**config.mk**
```make
export PLATFORM = ihp-sg13g2
export DESIGN_NAME = setting_ctrl
export DESIGN_NICKNAME = d
export VERILOG_FILES = /design/src/rtl/setting_ctrl.sv
export SDC_FILE = /design/constraint.sdc
export NUM_CORES = 1
export LEC_CHECK = 0
export ABC_AREA = 1
export ABC_CLOCK_PERIOD_IN_PS = 3900
export BUFFER_PORTS_ARGS = -buffer_cell sg13g2_buf_2
export CAP_MARGIN = 20
export CORE_UTILIZATION = 60
export CTS_CLUSTER_DIAMETER = 40
export DETAILED_ROUTE_END_ITERATION = 8
export PLACE_DENSITY = 0.9
export SKIP_CTS_REPAIR_TIMING = 1
export SLEW_MARGIN = 25
export SYNTH_ARGS = -nofsm -noshare
export SYNTH_HDL_FRONTEND = slang
export SYNTH_SLANG_ARGS = --single-unit
```
**constraint.sdc**
```tcl
create_clock -name clk -period 3.9 [get_ports clk]
set_input_delay 0.78 -clock clk [delete_from_list [all_inputs] [get_ports clk]]
set_output_delay 0.78 -clock clk [all_outputs]
set_load 0.05 [all_outputs]
```
**src/rtl/setting_ctrl.sv**
```systemverilog
// Settings menu editor for the quiz game: button edges drive item selection,
// saturating value edits and press-and-hold auto-repeat, active only in view 0.
module setting_ctrl #(
   parameter int REPEAT_DELAY  = 50_000_000,
   parameter int REPEAT_PERIOD = 10_000_000
) (
   input  logic       clk,
   input  logic       rst,
   input  logic [2:0] view,
   input  logic       btn_next,
   input  logic       btn_up,
   input  logic       btn_down,
   input  logic       btn_confirm,
   output logic [2:0] state,
   output logic [2:0] player_count,
   output logic [3:0] question_count,
   output logic [6:0] answer_time,
   output logic [6:0] win_socre,
   output logic [3:0] success_score,
   output logic [3:0] fail_score,
   output logic       settings_done,
   output logic       key_beep,
   output logic       limit_hit
);

   localparam int RPT_MAX = (REPEAT_DELAY > REPEAT_PERIOD) ? REPEAT_DELAY : REPEAT_PERIOD;
   localparam int CW      = $clog2(RPT_MAX + 1);
   localparam logic [CW-1:0] DLY_T = CW'(REPEAT_DELAY - 1);
   localparam logic [CW-1:0] PER_T = CW'(REPEAT_PERIOD - 1);

   logic          prev_next, prev_up, prev_down, prev_confirm;
   logic          e_next, e_up, e_down, e_confirm, any_edge;
   logic [CW-1:0] rpt_cnt;
   logic          rpt_run, rpt_arm;
   logic [CW-1:0] rpt_tgt;

   logic [7:0] cur, vmin, vmax, step, nv;
   logic       dir_up, in_range;

   assign e_next    = btn_next    & ~prev_next;
   assign e_up      = btn_up      & ~prev_up;
   assign e_down    = btn_down    & ~prev_down;
   assign e_confirm = btn_confirm & ~prev_confirm;
   assign any_edge  = e_next | e_up | e_down | e_confirm;
   assign rpt_tgt   = rpt_run ? PER_T : DLY_T;

   // Operand selection for the item under edit; everything is 8 bits wide so
   // value+step can never overflow before the bound check.
   always_comb begin
      cur  = 8'd0;
      vmin = 8'd0;
      vmax = 8'd0;
      step = 8'd1;
      case (state)
         3'd1: begin cur = {5'd0, player_count};   vmin = 8'd2;  vmax = 8'd4;  end
         3'd2: begin cur = {4'd0, question_count}; vmin = 8'd1;  vmax = 8'd9;  end
         3'd3: begin cur = {1'b0, answer_time};    vmin = 8'd10; vmax = 8'd95; step = 8'd5; end
         3'd4: begin cur = {1'b0, win_socre};      vmin = 8'd5;  vmax = 8'd99; end
         3'd5: begin cur = {4'd0, success_score};  vmin = 8'd1;  vmax = 8'd9;  end
         3'd6: begin cur = {4'd0, fail_score};     vmin = 8'd0;  vmax = 8'd9;  end
         default: ;
      endcase
      // A fresh edge decides direction; otherwise the held level does.
      dir_up = (e_up ^ e_down) ? e_up : btn_up;
      if (dir_up) begin
         nv       = cur + step;
         in_range = (nv <= vmax);
      end else begin
         nv       = cur - step;
         in_range = (cur >= vmin + step);
      end
   end

   always_ff @(posedge clk) begin
      if (rst) begin
         prev_next      <= 1'b0;
         prev_up        <= 1'b0;
         prev_down      <= 1'b0;
         prev_confirm   <= 1'b0;
         state          <= 3'd0;
         player_count   <= 3'd2;
         question_count <= 4'd5;
         answer_time    <= 7'd30;
         win_socre      <= 7'd20;
         success_score  <= 4'd2;
         fail_score     <= 4'd1;
         settings_done  <= 1'b0;
         key_beep       <= 1'b0;
         limit_hit      <= 1'b0;
         rpt_cnt        <= '0;
         rpt_run        <= 1'b0;
         rpt_arm        <= 1'b0;
      end else begin
         prev_next     <= btn_next;
         prev_up       <= btn_up;
         prev_down     <= btn_down;
         prev_confirm  <= btn_confirm;
         settings_done <= 1'b0;
         key_beep      <= 1'b0;
         limit_hit     <= 1'b0;

         // Default: drop any repeat in progress; only the held-key path keeps it.
         rpt_cnt <= '0;
         rpt_run <= 1'b0;
         rpt_arm <= 1'b0;

         if (view == 3'd0) begin
            if (e_confirm) begin
               state         <= 3'd0;
               settings_done <= 1'b1;
               key_beep      <= 1'b1;
            end else if (e_next) begin
               state    <= (state == 3'd0 || state == 3'd6) ? 3'd1 : state + 3'd1;
               key_beep <= 1'b1;
            end else if (state != 3'd0 && ((e_up ^ e_down) ||
                         (!any_edge && rpt_arm && (btn_up ^ btn_down) && rpt_cnt == rpt_tgt))) begin
               // Edge step or repeat step: identical saturating edit.
               if (in_range) begin
                  key_beep <= 1'b1;
                  case (state)
                     3'd1: player_count   <= nv[2:0];
                     3'd2: question_count <= nv[3:0];
                     3'd3: answer_time    <= nv[6:0];
                     3'd4: win_socre      <= nv[6:0];
                     3'd5: success_score  <= nv[3:0];
                     3'd6: fail_score     <= nv[3:0];
                     default: ;
                  endcase
               end else begin
                  limit_hit <= 1'b1;
               end
               rpt_arm <= 1'b1;
               rpt_run <= !any_edge;
            end else if (state != 3'd0 && !any_edge && rpt_arm && (btn_up ^ btn_down)) begin
               rpt_arm <= 1'b1;
               rpt_run <= rpt_run;
               rpt_cnt <= rpt_cnt + 1'b1;
            end
         end
      end
   end

endmodule

```
Yosys cells after proc, flatten, opt, wreduce, memory -nomap -nowiden
Cells that the tools add are included.
Operators by class
  add/sub/neg operators: 5
  magnitude comparators: 2
  eq/ne operators: 8
  multiplexer cells: 21
  bitwise logic cells: 18
  reductions and logical operators: 27
Operator list (number)
  $pmux 7 s6: 1
  $reduce_and 6->1: 6
  $pmux 7 s4: 1
  $add 26x1->26 const B: 1
  $eq 26x26->1: 1
  $mux 26: 1
  $pmux 4 s4: 1
  $mux 1: 12
  $mux 3: 4
  $eq 3x3->1 const B: 3
  $not 1->1: 9
  $add 7x3->8: 1
  $add 8x8->8: 1
  $ge 8x8->1: 1
  $le 8x7->1: 1
  $logic_and 1x1->1: 7
  $mux 7: 1
  $sub 7x3->7: 1
  $eq 3x2->1 const B: 2
  $logic_not 3->1: 2
  $reduce_or 6->1: 1
  $reduce_or 5->1: 1
  $and 1x1->1: 4
  $reduce_or 2->1: 2
  other kinds (12): 16
Storage, ports and cells
  register bits after elaboration: 67
  input port bits: 9
  word-level logic and storage cells: 98

Longest topological paths before layout
Gate-level depths: netlist (run 1).
  depth after elaboration: 14
  depth in mapped cells: 25
  depth with buffers taken out: 24

Worst setup path before layout (run 1)
No wires, ideal clock.
  path kind: input-to-reg
  start: input btn_confirm
  end: register win_socre[1]
  library setup time: 0.120 ns
  data arrival time: 2.086 ns
  required time: 3.780 ns
  path slack: 1.694 ns
  stages on the path: 17
  path buffers: 1
  cell sequence: inv_1 -> nor2_1 -> inv_1 -> o21ai_1 -> inv_1 -> and3_1 -> nand3_1 -> nor4_1 -> nand3_1 -> nand2_1 -> inv_1 -> nor2_1 -> nand4_1 -> buf_4 -> nand2b_1 -> nand2_1 -> nor2_1
On the way
  cells in the longest elaborated chain, start to end: 9
RTL lines
  from (decl): line 13  | input logic btn_confirm,
  $and 1x1->1 (*): line 43  | assign e_confirm = btn_confirm & ~prev_confirm;
  $or 1x1->1: line 44  | assign any_edge = e_next | e_up | e_down | e_confirm;
  $logic_not 1->1: line 116  | (!any_edge && rpt_arm && (btn_up ^ btn_down) && rpt_cnt == rpt_tgt))) begin
  $logic_and 1x1->1 (3 in a row): line 116
  $logic_or 1x1->1: line 115  | end else if (state != 3'd0 && ((e_up ^ e_down) ||
  $logic_and 1x1->1: line 115
  $reduce_and 6->1 (no source line) (*)
  to (signal assigned): line 124  | 3'd4: win_socre <= nv[6:0];
  to (decl): line 18  | output logic [6:0] win_socre,
Every way passes the cells marked *; elsewhere a longest branch is shown, timed or not.
A chain may end at the register's enable or synchronous reset.

Final worst setup path (run 1)
  start: register state[1]
  end: register win_socre[1]
On the way
  cells in the longest elaborated chain, start to end: 7
RTL lines
  from (decl): line 14  | output logic [2:0] state,
  from (signal assigned): line 113  | state <= (state == 3'd0 || state == 3'd6) ? 3'd1 : state + 3'd1;
  $eq 3x3->1 / $eq 3x2->1 (equally long branches): line 54  | case (state)
  $reduce_or 2->1 (no source line)
  $pmux 4 s4: line 54
  $add 8x8->8: line 70  | in_range = (cur >= vmin + step);
  $ge 8x8->1: line 70
  $mux 1: line 65  | if (dir_up) begin
  $reduce_and 6->1 (no source line)
Several ways; a longest one is shown, not always the timed one.

==> results.txt, run 1 <==
----------------------------------------------------
[Logic synthesis]
  Distinct cells, synth ... 29
  Number of instances in the synthesized netlist ... 531
  Sequential element share of the synthesized area ... 0.459
  Cell area after technology mapping ... 7150 µm²
  Warnings, synthesis ... 1
  Post-synth top cells ... nand2_1, nor2_1, dfrbpq_1, inv_1, nand3_1
  Biggest area contributors in the synthesized netlist ... dfrbpq_1, nand2_1, nor2_1
  Prevailing post-synth register cell ... dfrbpq_1
  Flops & latches, synth ... 67
  Cell type with the highest aggregate area in the netlist ... dfrbpq_1
  Yosys top cell area share ... 0.459
  Mapped Avg Cell Area ... 13.5 µm²

[STA]
  RSZ-0062 raised after global routing ... no
  Setup slack after layout ... 1.01 ns
  Total negative slack for setup checks ... 0 ns
  Number of hold violations in the final report ... 0
  Slew at the pin with the worst max-slew slack ... 0.387 ns
  Clock skew after layout ... 0.00792 ns
  Max-fanout violation count ... 1
  Total of endpoints with negative setup slack in the final report ... 0
  Pins over their slew limit ... 0
  Slew headroom ... 0.845
  Min Clock Period, post-route ... 2.89 ns
  Final-layout worst hold slack ... 0.284 ns
  Period utilisation layout ... 0.741
  Max Freq ... 0.346 GHz

[Place]
  Setup WS pre-CTS ... 1.08 ns
  # port buffers ... 43
  Placer's final routability congestion estimate ... 0.500
  Placed instance count ... 638
  HPWL reported at the end of detailed placement ... 10.7 mm
  Placement-stage cell area ... 7960 µm²

[Worst setup path]
  Buf/Inv on CP ... 3
  Ordered list of cells on the worst path ... buf_1 > nand2_1 > nor2_2 > nand2_1 > nand2_2 > nor3_2 > buf_1 > nand2_1 > nand2_1 > a21oi_1 > nand3_1 > nor2_1 > nand2_1 > nand2b_1 > nor2b_1 > a21oi_2 > nand2_2 > nand4_1 > buf_1 > nand2b_1 > nand2_1 > nor2_1
  Category of the worst setup path capture point ... register
  Worst setup SP type ... register
  Worst Path Max Fanout ... 8
  Slowest-stage cell, CP ... nand4_1
  Maximum cell stage delay along the critical path ... 0.29 ns
  Dominant delay contributor by cell family on the critical path ... simple AND/OR/NAND/NOR gates
  Most frequent CP cell ... nand2_1
  Critical path class ... register to register
  Critical path data arrival time ... 3.09 ns
  WP data required ... 4.11 ns

[CTS]
  Clock transition at the registers of the reported paths ... 0.03 ns
  TritonCTS clock tree ... done
  Root Buffer ... buf_4
  Clock sink total ... 67
  Maximum clock path buffer count ... 2
  Insertion delay of the later-clocked pin in the worst-skew pair ... 0.34 ns
  TritonCTS Buffers ... 17
  H-Tree Level Count ... 4

[Drt]
  Routed length per instance ... 20.4 µm
  Remaining routing DRC violations ... 0
  Via-to-Cell Ratio ... 5.65
  Initial detailed-routing violation count ... 317
  Count of nets left with antenna violations after detail routing ... 0
  Total Routed Length ... 13.6 mm
  Total via count after detailed routing ... 3775
  First-pass detailed-route iteration total ... 5

[Layout]
  Share of final-layout standard cells stronger than drive strength 1 ... 0.142
  Area taken by flip-flops and latches ... 3280 µm²
  Final std cells w/o fill ... 668
  Final core occ ... 0.734
  Area growth from synthesis to layout ... 17.8%
  Area of combinational cells with multiple inputs ... 3350 µm²
  Net count of the finished layout ... 666
  Diode insertion count for antenna repair ... 0
  Final Cell Area ... 8420 µm²
  Fillcell total ... 537

[GRT]
  Maximum number of pins on one net before global-route repair ... 17
  First-pass GRT wire length ... 22.2 mm
  Total global routing overflow ... 0
  Via count of the first global-routing pass ... 3628
  Initial antenna violation count ... 0
  All-Layer GR Usage ... 0.0918

[Power and ir drop]
  Power density over the cells ... 177 nW/µm²
  Static leakage power ... 235 nW
  Max VDD drop ... 0.00303 V
  PnR Total Power ... 1.49 mW

[Min path]
  Type of the worst min-delay path ... register to register

[Floorplan]
  Initial core utilization ... 0.623
  Tap cells ... 0
  Io pins ... 44
  Row Count ... 28
  Width of the chip ... 144 µm
  Floorplan core area ... 11500 µm²
  Die Area ... 20800 µm²
  Chip Height ... 144 µm

[Run status]
  Run status ... complete, but fails checks
  Violations in the final reports ... max-fanout violations

[Flow run]
  Max-cap violations ... 0

----------------------------------------------------
## kinds of logic after synthesis
logic type / after synthesis / share of synthesized area
other: 1 / 0.00101
AOI/OAI and AO/OA: 34 / 0.0466
xor gates and xnor gates: 7 / 0.0142
buffers and inverters: 78 / 0.0713
and+or+nand+nor: 344 / 0.408
DFF: 67 / 0.459
## metal layers
layer | up-vias | wire length, µm | GRT usage
Metal2 | 1615 | 7360 | 0.261
Metal5 | - | 0 | 0
Metal4 | 0 | 1220 | 0.00833
Metal3 | 198 | 5040 | 0.118
Metal1 | 1962 | - | -
## report_power, final
group	internal [mW]	total, mW	switching (mW)
Sequential	0.915	0.916	0.000804
Combinational	0.0136	0.0521	0.0385
Clock	0.319	0.523	0.204
## cell usage in the layout (no fill, tap or decap), types with 14 or more instances in the layout
| cell | n |
|---|---|
| buf_1 | 17 |
| buf_2 | 43 |
| buf_8 | 16 |
| dfrbpq_1 | 67 |
| inv_1 | 69 |
| nand2_1 | 93 |
| nand2_2 | 14 |
| nand2b_1 | 21 |
| nand3_1 | 35 |
| nand4_1 | 21 |
| nor2_1 | 93 |
| nor3_1 | 33 |
| tiehi | 67 |
## flip-flops by register name (all words and copies together), names as in the netlist
register,cells
success_score,4
state,3
win_socre,7
question_count,4
prev_down,1
prev_next,1
settings_done,1
rpt_cnt,26
answer_time,7
fail_score,4
prev_confirm,1
key_beep,1
prev_up,1
player_count,3
limit_hit,1
rpt_run,1
rpt_arm,1
## path summary, 6_finish.rpt
check,start,to,slack [ns],cells after the start
worst min register to register,rpt_cnt[0]$_SDFF_PP0_,rpt_cnt[0]$_SDFF_PP0_,0.28,1
worst max register to register,state[1]$_SDFFE_PP0P_,win_socre[1]$_SDFFE_PP0P_,1.01,22
worst max-delay path,state[1]$_SDFFE_PP0P_,win_socre[1]$_SDFFE_PP0P_,1.01,22
worst min-delay path,rpt_cnt[0]$_SDFF_PP0_,rpt_cnt[0]$_SDFF_PP0_,0.28,1
## area by class of cell
cell class,count,area share
timing repair buffer,60,0.0610
inverter,59,0.0388
clock buffer,17,0.0465
multi-input combinational,385,0.398
clock inverter,13,0.00840
tie,67,0.0577
sequential,67,0.390
## worst reg2reg max path: stages (launching register included)
cell	delay (ns)
dfrbpq_1	0.24
buf_1	0.19
nand2_1	0.15
nor2_2	0.17
nand2_1	0.13
nand2_2	0.06
nor3_2	0.05
buf_1	0.15
nand2_1	0.14
nand2_1	0.10
a21oi_1	0.09
nand3_1	0.08
nor2_1	0.08
nand2_1	0.08
nand2b_1	0.09
nor2b_1	0.08
a21oi_2	0.09
nand2_2	0.10
nand4_1	0.30
buf_1	0.21
nand2b_1	0.07
nand2_1	0.05
nor2_1	0.08
Note: power is estimated with default switching activity, not from simulation.
==> run 2, diff against run 1 <==
--- a/config.mk
+++ b/config.mk
@@ -6,13 +6,13 @@
 export NUM_CORES = 1
 export LEC_CHECK = 0
 export ABC_AREA = 1
-export ABC_CLOCK_PERIOD_IN_PS = 3900
+export ABC_CLOCK_PERIOD_IN_PS = 2700
 export BUFFER_PORTS_ARGS = -buffer_cell sg13g2_buf_2
 export CAP_MARGIN = 20
-export CORE_UTILIZATION = 60
+export CORE_UTILIZATION = 59
 export CTS_CLUSTER_DIAMETER = 40
 export DETAILED_ROUTE_END_ITERATION = 8
-export PLACE_DENSITY = 0.9
+export PLACE_DENSITY = 0.89
 export SKIP_CTS_REPAIR_TIMING = 1
 export SLEW_MARGIN = 25
 export SYNTH_ARGS = -nofsm -noshare
==> constraint.sdc (replaced) <==
create_clock -name clk -period 2.7 [get_ports clk]
set_input_delay 0.54 -clock clk [delete_from_list [all_inputs] [get_ports clk]]
set_output_delay 0.54 -clock clk [all_outputs]
set_load 0.05 [all_outputs]
==> run 2 against run 1 <==
Clock skew shrank 0.0046 ns. Critical path depth decreased by 2. Largest cell class unchanged. Wire length grew 2.2%. Combinational power is 46% higher. Sequential cell count stayed put. Sequential share of layout area down 0.29 points. Setup slack got worse by 0.82 ns. The run still ends with max-fanout violations unresolved. Largest power group unchanged. Cell count rose by 1.0%. Via count is 1.1% higher. Fmax rose by 15%. Clock-buffer cell count unchanged. Cell area grew 0.75%.
==> results.txt, run 2 (same netlist as run 1, synthesis figures left out) <==
----------------------------------------------------
[Run status]
  Run status ... complete, but fails checks (unchanged)
  Violations in the final reports ... max-fanout violations (unchanged)

[CTS]
  Root Buffer ... buf_4 (unchanged)
  Maximum clock path buffer count ... 2 (unchanged)
  TritonCTS clock tree ... done (unchanged)
  Insertion delay of the later-clocked pin in the worst-skew pair ... 0.33 ns (was 0.34 ns)
  H-Tree Level Count ... 4 (unchanged)
  TritonCTS Buffers ... 17 (unchanged)
  Clock sink total ... 67 (unchanged)
  Clock transition at the registers of the reported paths ... 0.03 ns (about the same)

[Drt]
  Remaining routing DRC violations ... 0 (unchanged)
  Routed length per instance ... 20.6 µm (was 20.4 µm)
  Total Routed Length ... 13.9 mm (was 13.6 mm)
  First-pass detailed-route iteration total ... 5 (unchanged)
  Count of nets left with antenna violations after detail routing ... 0 (unchanged)
  Initial detailed-routing violation count ... 272 (was 317)
  Via-to-Cell Ratio ... 5.65 (about the same)
  Total via count after detailed routing ... 3816 (was 3775)

[Layout]
  Diode insertion count for antenna repair ... 0 (unchanged)
  Final Cell Area ... 8490 µm² (was 8420 µm²)
  Most common library cell in the layout ignoring fill and taps ... nand2_1
  Area growth from synthesis to layout ... 18.7% (was 17.8%)
  Leading registers by flop count ... rpt_cnt (26), answer_time (7), win_socre (7) (unchanged)
  Most frequent cells in the layout ... nand2_1, nor2_1, inv_1 (was nor2_1, nand2_1, inv_1)
  Max reg flops ... 26 (unchanged)
  Reg with most FFs ... rpt_cnt (unchanged)
  Final core occ ... 0.733 (was 0.734)
  Net count of the finished layout ... 673 (was 666)
  Share of final-layout standard cells stronger than drive strength 1 ... 0.145 (was 0.142)

[Flow run]
  Max-cap violations ... 0 (unchanged)

[STA]
  Total of endpoints with negative setup slack in the final report ... 0 (unchanged)
  Setup slack after layout ... 0.188 ns (was 1.01 ns)
  Pins over their slew limit ... 0 (unchanged)
  Max-fanout violation count ... 1 (unchanged)
  Max Freq ... 0.398 GHz (was 0.346 GHz)
  Slew at the pin with the worst max-slew slack ... 0.307 ns (was 0.387 ns)
  Slew headroom ... 0.878 (was 0.845)
  Period utilisation layout ... 0.931 (was 0.741)
  Total negative slack for setup checks ... 0 ns (unchanged)
  Clock skew after layout ... 0.00330 ns (was 0.00792 ns)
  Min Clock Period, post-route ... 2.51 ns (was 2.89 ns)
  Number of hold violations in the final report ... 0 (unchanged)

[Worst setup path]
  Slowest-stage cell, CP ... dfrbpq_1 (was nand4_1)
  Critical path data arrival time ... 2.72 ns (was 3.09 ns)
  Number of logic stages on the critical path including buffering ... 20 (was 22)
  Critical path launch point ... state[0]$_SDFFE_PP0P_ (was state[1]$_SDFFE_PP0P_)
  WP data required ... 2.91 ns (was 4.11 ns)
  Buf/Inv on CP ... 2 (was 3)
  Maximum cell stage delay along the critical path ... 0.24 ns (was 0.29 ns)
  Ordered list of cells on the worst path ... inv_2 > nor2_2 > nand3_1 > nand2_2 > nor3_2 > nor2_2 > nand2_1 > nand2_1 > nand2_2 > nor2_2 > xnor2_1 > a21oi_1 > nor2b_1 > a21oi_2 > nand2_2 > nand4_1 > buf_1 > nand2b_1 > nand2_1 > nor2_1 (was buf_1 > nand2_1 > nor2_2 > nand2_1 > nand2_2 > nor3_2 > buf_1 > nand2_1 > nand2_1 > a21oi_1 > nand3_1 > nor2_1 > nand2_1 > nand2b_1 > nor2b_1 > a21oi_2 > nand2_2 > nand4_1 > buf_1 > nand2b_1 > nand2_1 > nor2_1)
  Worst flop-to-flop path startpoint ... state[0]$_SDFFE_PP0P_ (was state[1]$_SDFFE_PP0P_)
  Count of cells along the worst register-to-register path ... 20 (was 22)
  Setup crit end ... win_socre[5]$_SDFFE_PP0P_ (was win_socre[1]$_SDFFE_PP0P_)
  Category of the worst setup path capture point ... register (unchanged)
  Critical path class ... register to register (unchanged)
  Setup slack on the worst flop-to-flop path ... 0.19 ns (was 1.01 ns)
  Worst Path Max Fanout ... 8 (unchanged)
  Dominant delay contributor by cell family on the critical path ... simple AND/OR/NAND/NOR gates (unchanged)
  Endpoint of the most critical register-to-register path ... win_socre[5]$_SDFFE_PP0P_ (was win_socre[1]$_SDFFE_PP0P_)
  Worst setup SP type ... register (unchanged)

[GRT]
  Initial antenna violation count ... 0 (unchanged)
  Routing usage on Metal2 ... 0.254 (was 0.261)
  Via count of the first global-routing pass ... 3824 (was 3628)
  Metal4 Usage GRT ... 0.00652 (was 0.00833)
  Layer carrying the most global-route usage ... Metal2 (unchanged)
  Total global routing overflow ... 0 (unchanged)
  All-Layer GR Usage ... 0.0941 (was 0.0918)
  First-pass GRT wire length ... 23.0 mm (was 22.2 mm)
  Maximum number of pins on one net before global-route repair ... 17 (unchanged)
  Global routing Metal3 resource utilization ... 0.132 (was 0.118)

[Place]
  Placer's final routability congestion estimate ... 0.503 (was 0.500)
  Setup WS pre-CTS ... 0.190 ns (was 1.08 ns)
  HPWL reported at the end of detailed placement ... 11.0 mm (was 10.7 mm)
  # port buffers ... 43 (unchanged)
  Placement-stage cell area ... 8000 µm² (was 7960 µm²)

[Floorplan]
  Chip Height ... 145 µm (was 144 µm)
  Die Area ... 21100 µm² (was 20800 µm²)
  Floorplan core area ... 11600 µm² (was 11500 µm²)
  Initial core utilization ... 0.617 (was 0.623)
  Width of the chip ... 145 µm (was 144 µm)
  Row Count ... 28 (unchanged)
  Tap cells ... 0 (unchanged)
  Io pins ... 44 (unchanged)

[Power and ir drop]
  Power density over the cells ... 254 nW/µm² (was 177 nW/µm²)
  Static leakage power ... 235 nW (about the same)
  Max VDD drop ... 0.00324 V (was 0.00303 V)

[Min path]
  Start point of the worst min-delay path ... rpt_cnt[0]$_SDFF_PP0_ (unchanged)
  Type of the worst min-delay path ... register to register (unchanged)

----------------------------------------------------
-- run 2: cell types whose count changed in the layout (fill, tap and decap cells not counted), sizes merged --
cell	before	now
buf	77	84
-- run 2: worst min path at each step --
stage	end	slack, ns	depth (start not counted)
after detailed placement	rpt_cnt[0]$_SDFF_PP0_	0.27	1
after global placement	rpt_cnt[0]$_SDFF_PP0_	0.27	1
after global routing	rpt_cnt[0]$_SDFF_PP0_	0.30	1
after CTS	rpt_cnt[0]$_SDFF_PP0_	0.28	1
final	rpt_cnt[0]$_SDFF_PP0_	0.28	1
after floorplan	rpt_cnt[0]$_SDFF_PP0_	0.26	1
-- run 2: cell type report --
class,instances,area (µm²)
clock inverter,13,70.8
multi-input combinational,385,3360
clock buffer,17,392
fill,557,3100
timing repair buffer,67,573
tie,67,486
sequential,67,3280
inverter,59,327
-- run 2: routing by layer --
metal	vias up	wire length, µm
Metal1	1971	-
Metal2	1660	7430
Metal3	183	5440
Metal4	2	1050
Metal5	-	3
-- run 2: metrics by stage --
step,hold slack (ns),power (mW),instances
floorplan,0.258,1.39,597
global placement,0.269,1.41,643
detailed placement,0.275,1.41,643
CTS,0.284,2.16,673
global route,0.299,2.22,675
finish,0.282,2.15,675
-- run 2: report_power, final --
group / internal, mW / switching (mW) / total (mW)
Combinational: 0.0199 / 0.0561 / 0.0761
Clock: 0.461 / 0.292 / 0.752
Sequential: 1.32 / 0.00115 / 1.32
Total: 1.80 / 0.349 / 2.15
==> run 3, diff against run 2 <==
--- a/config.mk
+++ b/config.mk
@@ -5,11 +5,10 @@
 export SDC_FILE = /design/constraint.sdc
 export NUM_CORES = 1
 export LEC_CHECK = 0
-export ABC_AREA = 1
-export ABC_CLOCK_PERIOD_IN_PS = 2700
+export ABC_CLOCK_PERIOD_IN_PS = 2330
 export BUFFER_PORTS_ARGS = -buffer_cell sg13g2_buf_2
 export CAP_MARGIN = 20
-export CORE_UTILIZATION = 59
+export CORE_UTILIZATION = 60
 export CTS_CLUSTER_DIAMETER = 40
 export DETAILED_ROUTE_END_ITERATION = 8
 export PLACE_DENSITY = 0.89
==> constraint.sdc (replaced) <==
create_clock -name clk -period 2.33 [get_ports clk]
set_input_delay 0.466 -clock clk [delete_from_list [all_inputs] [get_ports clk]]
set_output_delay 0.466 -clock clk [all_outputs]
set_load 0.05 [all_outputs]
==> run 3 against run 2 <==
The flow still finishes with violations (max-fanout violations). Critical path depth down 6. Worst hold slack better by 0.016 ns. Sequential cell count stayed put. Via count rose by 12%. Register-to-register slack worse by 0.18 ns. Clock skew up 0.0011 ns. First-iteration DRC count is 15% higher. Power grew 17%. Clock power grew 16%. Largest cell class unchanged.
==> results.txt, run 3 <==
----------------------------------------------------
[Floorplan]
  Row Count ... 30 (was 28)
  Die Area ... 23000 µm² (was 21100 µm²)
  Width of the chip ... 152 µm (was 145 µm)
  Tap cells ... 0 (unchanged)
  Io pins ... 44 (unchanged)
  Initial core utilization ... 0.618 (was 0.617)
  Chip Height ... 152 µm (was 145 µm)
  Floorplan core area ... 13200 µm² (was 11600 µm²)

[Logic synthesis]
  Warnings, synthesis ... 1 (unchanged)
  Share of cell area taken by muxes after synthesis ... 0.0902 (was 0)
  XOR/XNOR Fraction of Synth Area ... 0.0570 (was 0.0142)
  Complex-gate fraction of the synthesized area ... 0.0828 (was 0.0466)
  Distinct cells, synth ... 44 (was 29)
  Synthesized-area fraction occupied by and/or/nand/nor cells ... 0.286 (was 0.408)
  Prevailing post-synth register cell ... dfrbpq_1 (unchanged)
  Yosys top cell area share ... 0.403 (was 0.459)
  Cell area after technology mapping ... 8140 µm² (was 7150 µm²)
  Post-synth top cells ... dfrbpq_1, nor2_1, mux2_1, nor2b_1, nand2_1 (was nand2_1, nor2_1, dfrbpq_1, inv_1, nand3_1)
  Combinational family with the most area after synthesis ... simple AND/OR/NAND/NOR gates (unchanged)
  Cell type with the highest aggregate area in the netlist ... dfrbpq_1 (unchanged)
  Number of instances in the synthesized netlist ... 507 (was 531)
  Flops & latches, synth ... 67 (unchanged)
  Cell with the most instances after synthesis ... dfrbpq_1
  Mapped Avg Cell Area ... 16.1 µm² (was 13.5 µm²)
  Biggest area contributors in the synthesized netlist ... dfrbpq_1, mux2_1, nor2_1 (was dfrbpq_1, nand2_1, nor2_1)
  Sequential element share of the synthesized area ... 0.403 (was 0.459)

[STA]
  Number of hold violations in the final report ... 0 (unchanged)
  Total of endpoints with negative setup slack in the final report ... 0 (unchanged)
  Slew headroom ... 0.857 (was 0.878)
  Min Clock Period, post-route ... 2.32 ns (was 2.51 ns)
  Max Freq ... 0.431 GHz (was 0.398 GHz)
  Slew at the pin with the worst max-slew slack ... 0.359 ns (was 0.307 ns)
  Max-fanout violation count ... 1 (unchanged)
  Period utilisation layout ... 0.997 (was 0.931)
  Clock skew after layout ... 0.00439 ns (was 0.00330 ns)
  Pins over their slew limit ... 0 (unchanged)
  Total negative slack for setup checks ... 0 ns (unchanged)

[Power and ir drop]
  Switching pwr ... 0.413 mW (was 0.349 mW)
  Comb pwr share ... 0.042 (was 0.035)
  Internal power of the cells ... 2.10 mW (was 1.80 mW)
  Clock group share of total power ... 0.348 (was 0.350)
  Power density over the cells ... 265 nW/µm² (was 254 nW/µm²)
  Seq pwr share ... 0.610 (was 0.615)
  Static leakage power ... 288 nW (was 235 nW)
  Max VDD drop ... 0.00580 V (was 0.00324 V)
  Share of total power consumed by net switching ... 0.164 (was 0.162)

[Layout]
  Fillcell total ... 595 (was 557)
  Leading registers by flop count ... rpt_cnt (26), answer_time (7), win_socre (7) (unchanged)
  Reg with most FFs ... rpt_cnt (unchanged)
  Most frequent cells in the layout ... tiehi, dfrbpq_1, nor2_1 (was nand2_1, nor2_1, inv_1)
  Final Cell Area ... 9490 µm² (was 8490 µm²)
  Final std cells w/o fill ... 677 (was 675)
  Max reg flops ... 26 (unchanged)
  Net count of the finished layout ... 675 (was 673)
  Share of final-layout standard cells stronger than drive strength 1 ... 0.154 (was 0.145)
  Most common library cell in the layout ignoring fill and taps ... tiehi (was nand2_1)
  Area growth from synthesis to layout ... 16.5% (was 18.7%)
  Diode insertion count for antenna repair ... 0 (unchanged)

[Place]
  Placement-stage cell area ... 8820 µm² (was 8000 µm²)
  Placed instance count ... 627 (was 643)
  Placer's final routability congestion estimate ... 0.544 (was 0.503)
  HPWL reported at the end of detailed placement ... 12.5 mm (was 11.0 mm)
  # port buffers ... 43 (unchanged)

[Min path]
  Type of the worst min-delay path ... input pin to register (was register to register)

[Drt]
  Remaining routing DRC violations ... 0 (unchanged)
  Via-to-Cell Ratio ... 6.32 (was 5.65)
  Initial detailed-routing violation count ... 312 (was 272)
  Count of nets left with antenna violations after detail routing ... 0 (unchanged)
  Total Routed Length ... 17.1 mm (was 13.9 mm)
  First-pass detailed-route iteration total ... 5 (unchanged)
  Total via count after detailed routing ... 4279 (was 3816)
  Routed length per instance ... 25.3 µm (was 20.6 µm)

[Worst setup path]
  Critical path class ... register to register (unchanged)
  Worst setup SP type ... register (unchanged)
  Category of the worst setup path capture point ... register (unchanged)
  Slowest-stage cell, CP ... nand4_1 (was dfrbpq_1)
  Maximum cell stage delay along the critical path ... 0.34 ns (was 0.24 ns)
  WP data required ... 2.54 ns (was 2.91 ns)
  Buf/Inv on CP ... 5 (was 2)
  Critical path data arrival time ... 2.54 ns (was 2.72 ns)
  Worst Path Max Fanout ... 7 (was 8)
  Dominant delay contributor by cell family on the critical path ... simple AND/OR/NAND/NOR gates (unchanged)
  Ordered list of cells on the worst path ... buf_1 > and2_1 > a22oi_1 > nand4_1 > nand4_1 > buf_4 > mux2_1 > or3_1 > a221oi_1 > buf_4 > buf_1 > nor4_2 > buf_2 > mux2_1 (was inv_2 > nor2_2 > nand3_1 > nand2_2 > nor3_2 > nor2_2 > nand2_1 > nand2_1 > nand2_2 > nor2_2 > xnor2_1 > a21oi_1 > nor2b_1 > a21oi_2 > nand2_2 > nand4_1 > buf_1 > nand2b_1 > nand2_1 > nor2_1)

[CTS]
  Insertion delay of the later-clocked pin in the worst-skew pair ... 0.33 ns (about the same)
  Clock transition at the registers of the reported paths ... 0.03 ns (about the same)
  Root Buffer ... buf_4 (unchanged)
  TritonCTS Buffers ... 17 (unchanged)
  TritonCTS clock tree ... done (unchanged)
  H-Tree Level Count ... 4 (unchanged)
  Clock sink total ... 67 (unchanged)
  Maximum clock path buffer count ... 2 (unchanged)

[GRT]
  All-Layer GR Usage ... 0.0971 (was 0.0941)
  Maximum number of pins on one net before global-route repair ... 17 (unchanged)
  First-pass GRT wire length ... 25.9 mm (was 23.0 mm)
  Initial antenna violation count ... 0 (unchanged)
  Via count of the first global-routing pass ... 4003 (was 3824)
  Total global routing overflow ... 0 (unchanged)

[Flow run]
  Max-cap violations ... 0 (unchanged)

[Run status]
  Run status ... complete, but fails checks (unchanged)
  Violations in the final reports ... max-fanout violations (unchanged)

----------------------------------------------------
[run 3: changes by cell type after synthesis, moves of 11 or more]
| cell | change |
|---|---|
| nand2_1 | -66 |
| inv_1 | -46 |
| nor2_1 | -36 |
| mux2_1 | +35 |
| nor2b_1 | +25 |
| nor3_1 | -20 |
| and2_1 | +15 |
| or2_1 | +15 |
| nand2_2 | -13 |
| nand3_1 | -13 |
| xnor2_1 | +13 |
| xor2_1 | +12 |
| nand4_1 | -11 |
[run 3: power by group through the flow]
stage / Combinational [mW] / Clock [mW] / Sequential, mW
floorplan: 0.0744 / 0 / 1.55
global placement: 0.0921 / 0 / 1.55
detailed placement: 0.0939 / 0 / 1.55
CTS: 0.0948 / 0.888 / 1.53
global route: 0.115 / 0.949 / 1.53
finish: 0.105 / 0.876 / 1.53
[run 3: path summary, 6_finish.rpt]
| check | start | endpoint | slack (ns) | cells past startpoint |
|---|---|---|---|---|
| min | btn_confirm | prev_confirm$_SDFF_PP0_ | 0.30 | 2 |
| max reg2reg | state[0]$_SDFFE_PP0P_ | fail_score[2]$_SDFFE_PP0P_ | 0.007 | 14 |
| min reg2reg | rpt_cnt[0]$_SDFF_PP0_ | rpt_cnt[0]$_SDFF_PP0_ | 0.32 | 1 |
| max | state[0]$_SDFFE_PP0P_ | fail_score[2]$_SDFFE_PP0P_ | 0.007 | 14 |
[run 3: metrics by stage]
stage                     total power, mW  hold slack [ns]  setup WS [ns]  utilization
final                                2.52            0.298        0.00746        0.720
after global routing                 2.60            0.272        -0.0963        0.720
after CTS                            2.52            0.286        -0.0748        0.705
after detailed placement             1.64            0.308        -0.0507        0.670
after global placement               1.64            0.303         0.0181        0.670
after floorplan                      1.63            0.281         0.0912            -
[run 3: routing by layer]
metal	share of wire	vias up	track usage	wire length, µm
Metal1	-	2056	-	-
Metal4	0.095	7	0.00493	1630
Metal2	0.51	1956	0.259	8690
Metal3	0.40	260	0.140	6810
Metal5	0.0017	-	0	30
[run 3: cell families (layout without fill, tap and decap cells)]
logic type / Yosys count / count (layout)
buffers and inverters: 51 / 155
other: 1 / 67
multiplexers: 40 / 40
AND/OR/NAND/NOR: 251 / 251
AO/OA/AOI/OAI: 65 / 65
flip-flops: 67 / 67
XOR/XNOR: 32 / 32
[run 3: cell type report]
type	count	area, µm²	area share
multi-input combinational	388	4220	0.445
sequential	67	3290	0.347
timing repair buffer	113	963	0.102
tie	67	486	0.0513
clock buffer	17	392	0.0413
clock inverter	13	70.8	0.00746
inverter	12	68.9	0.00727
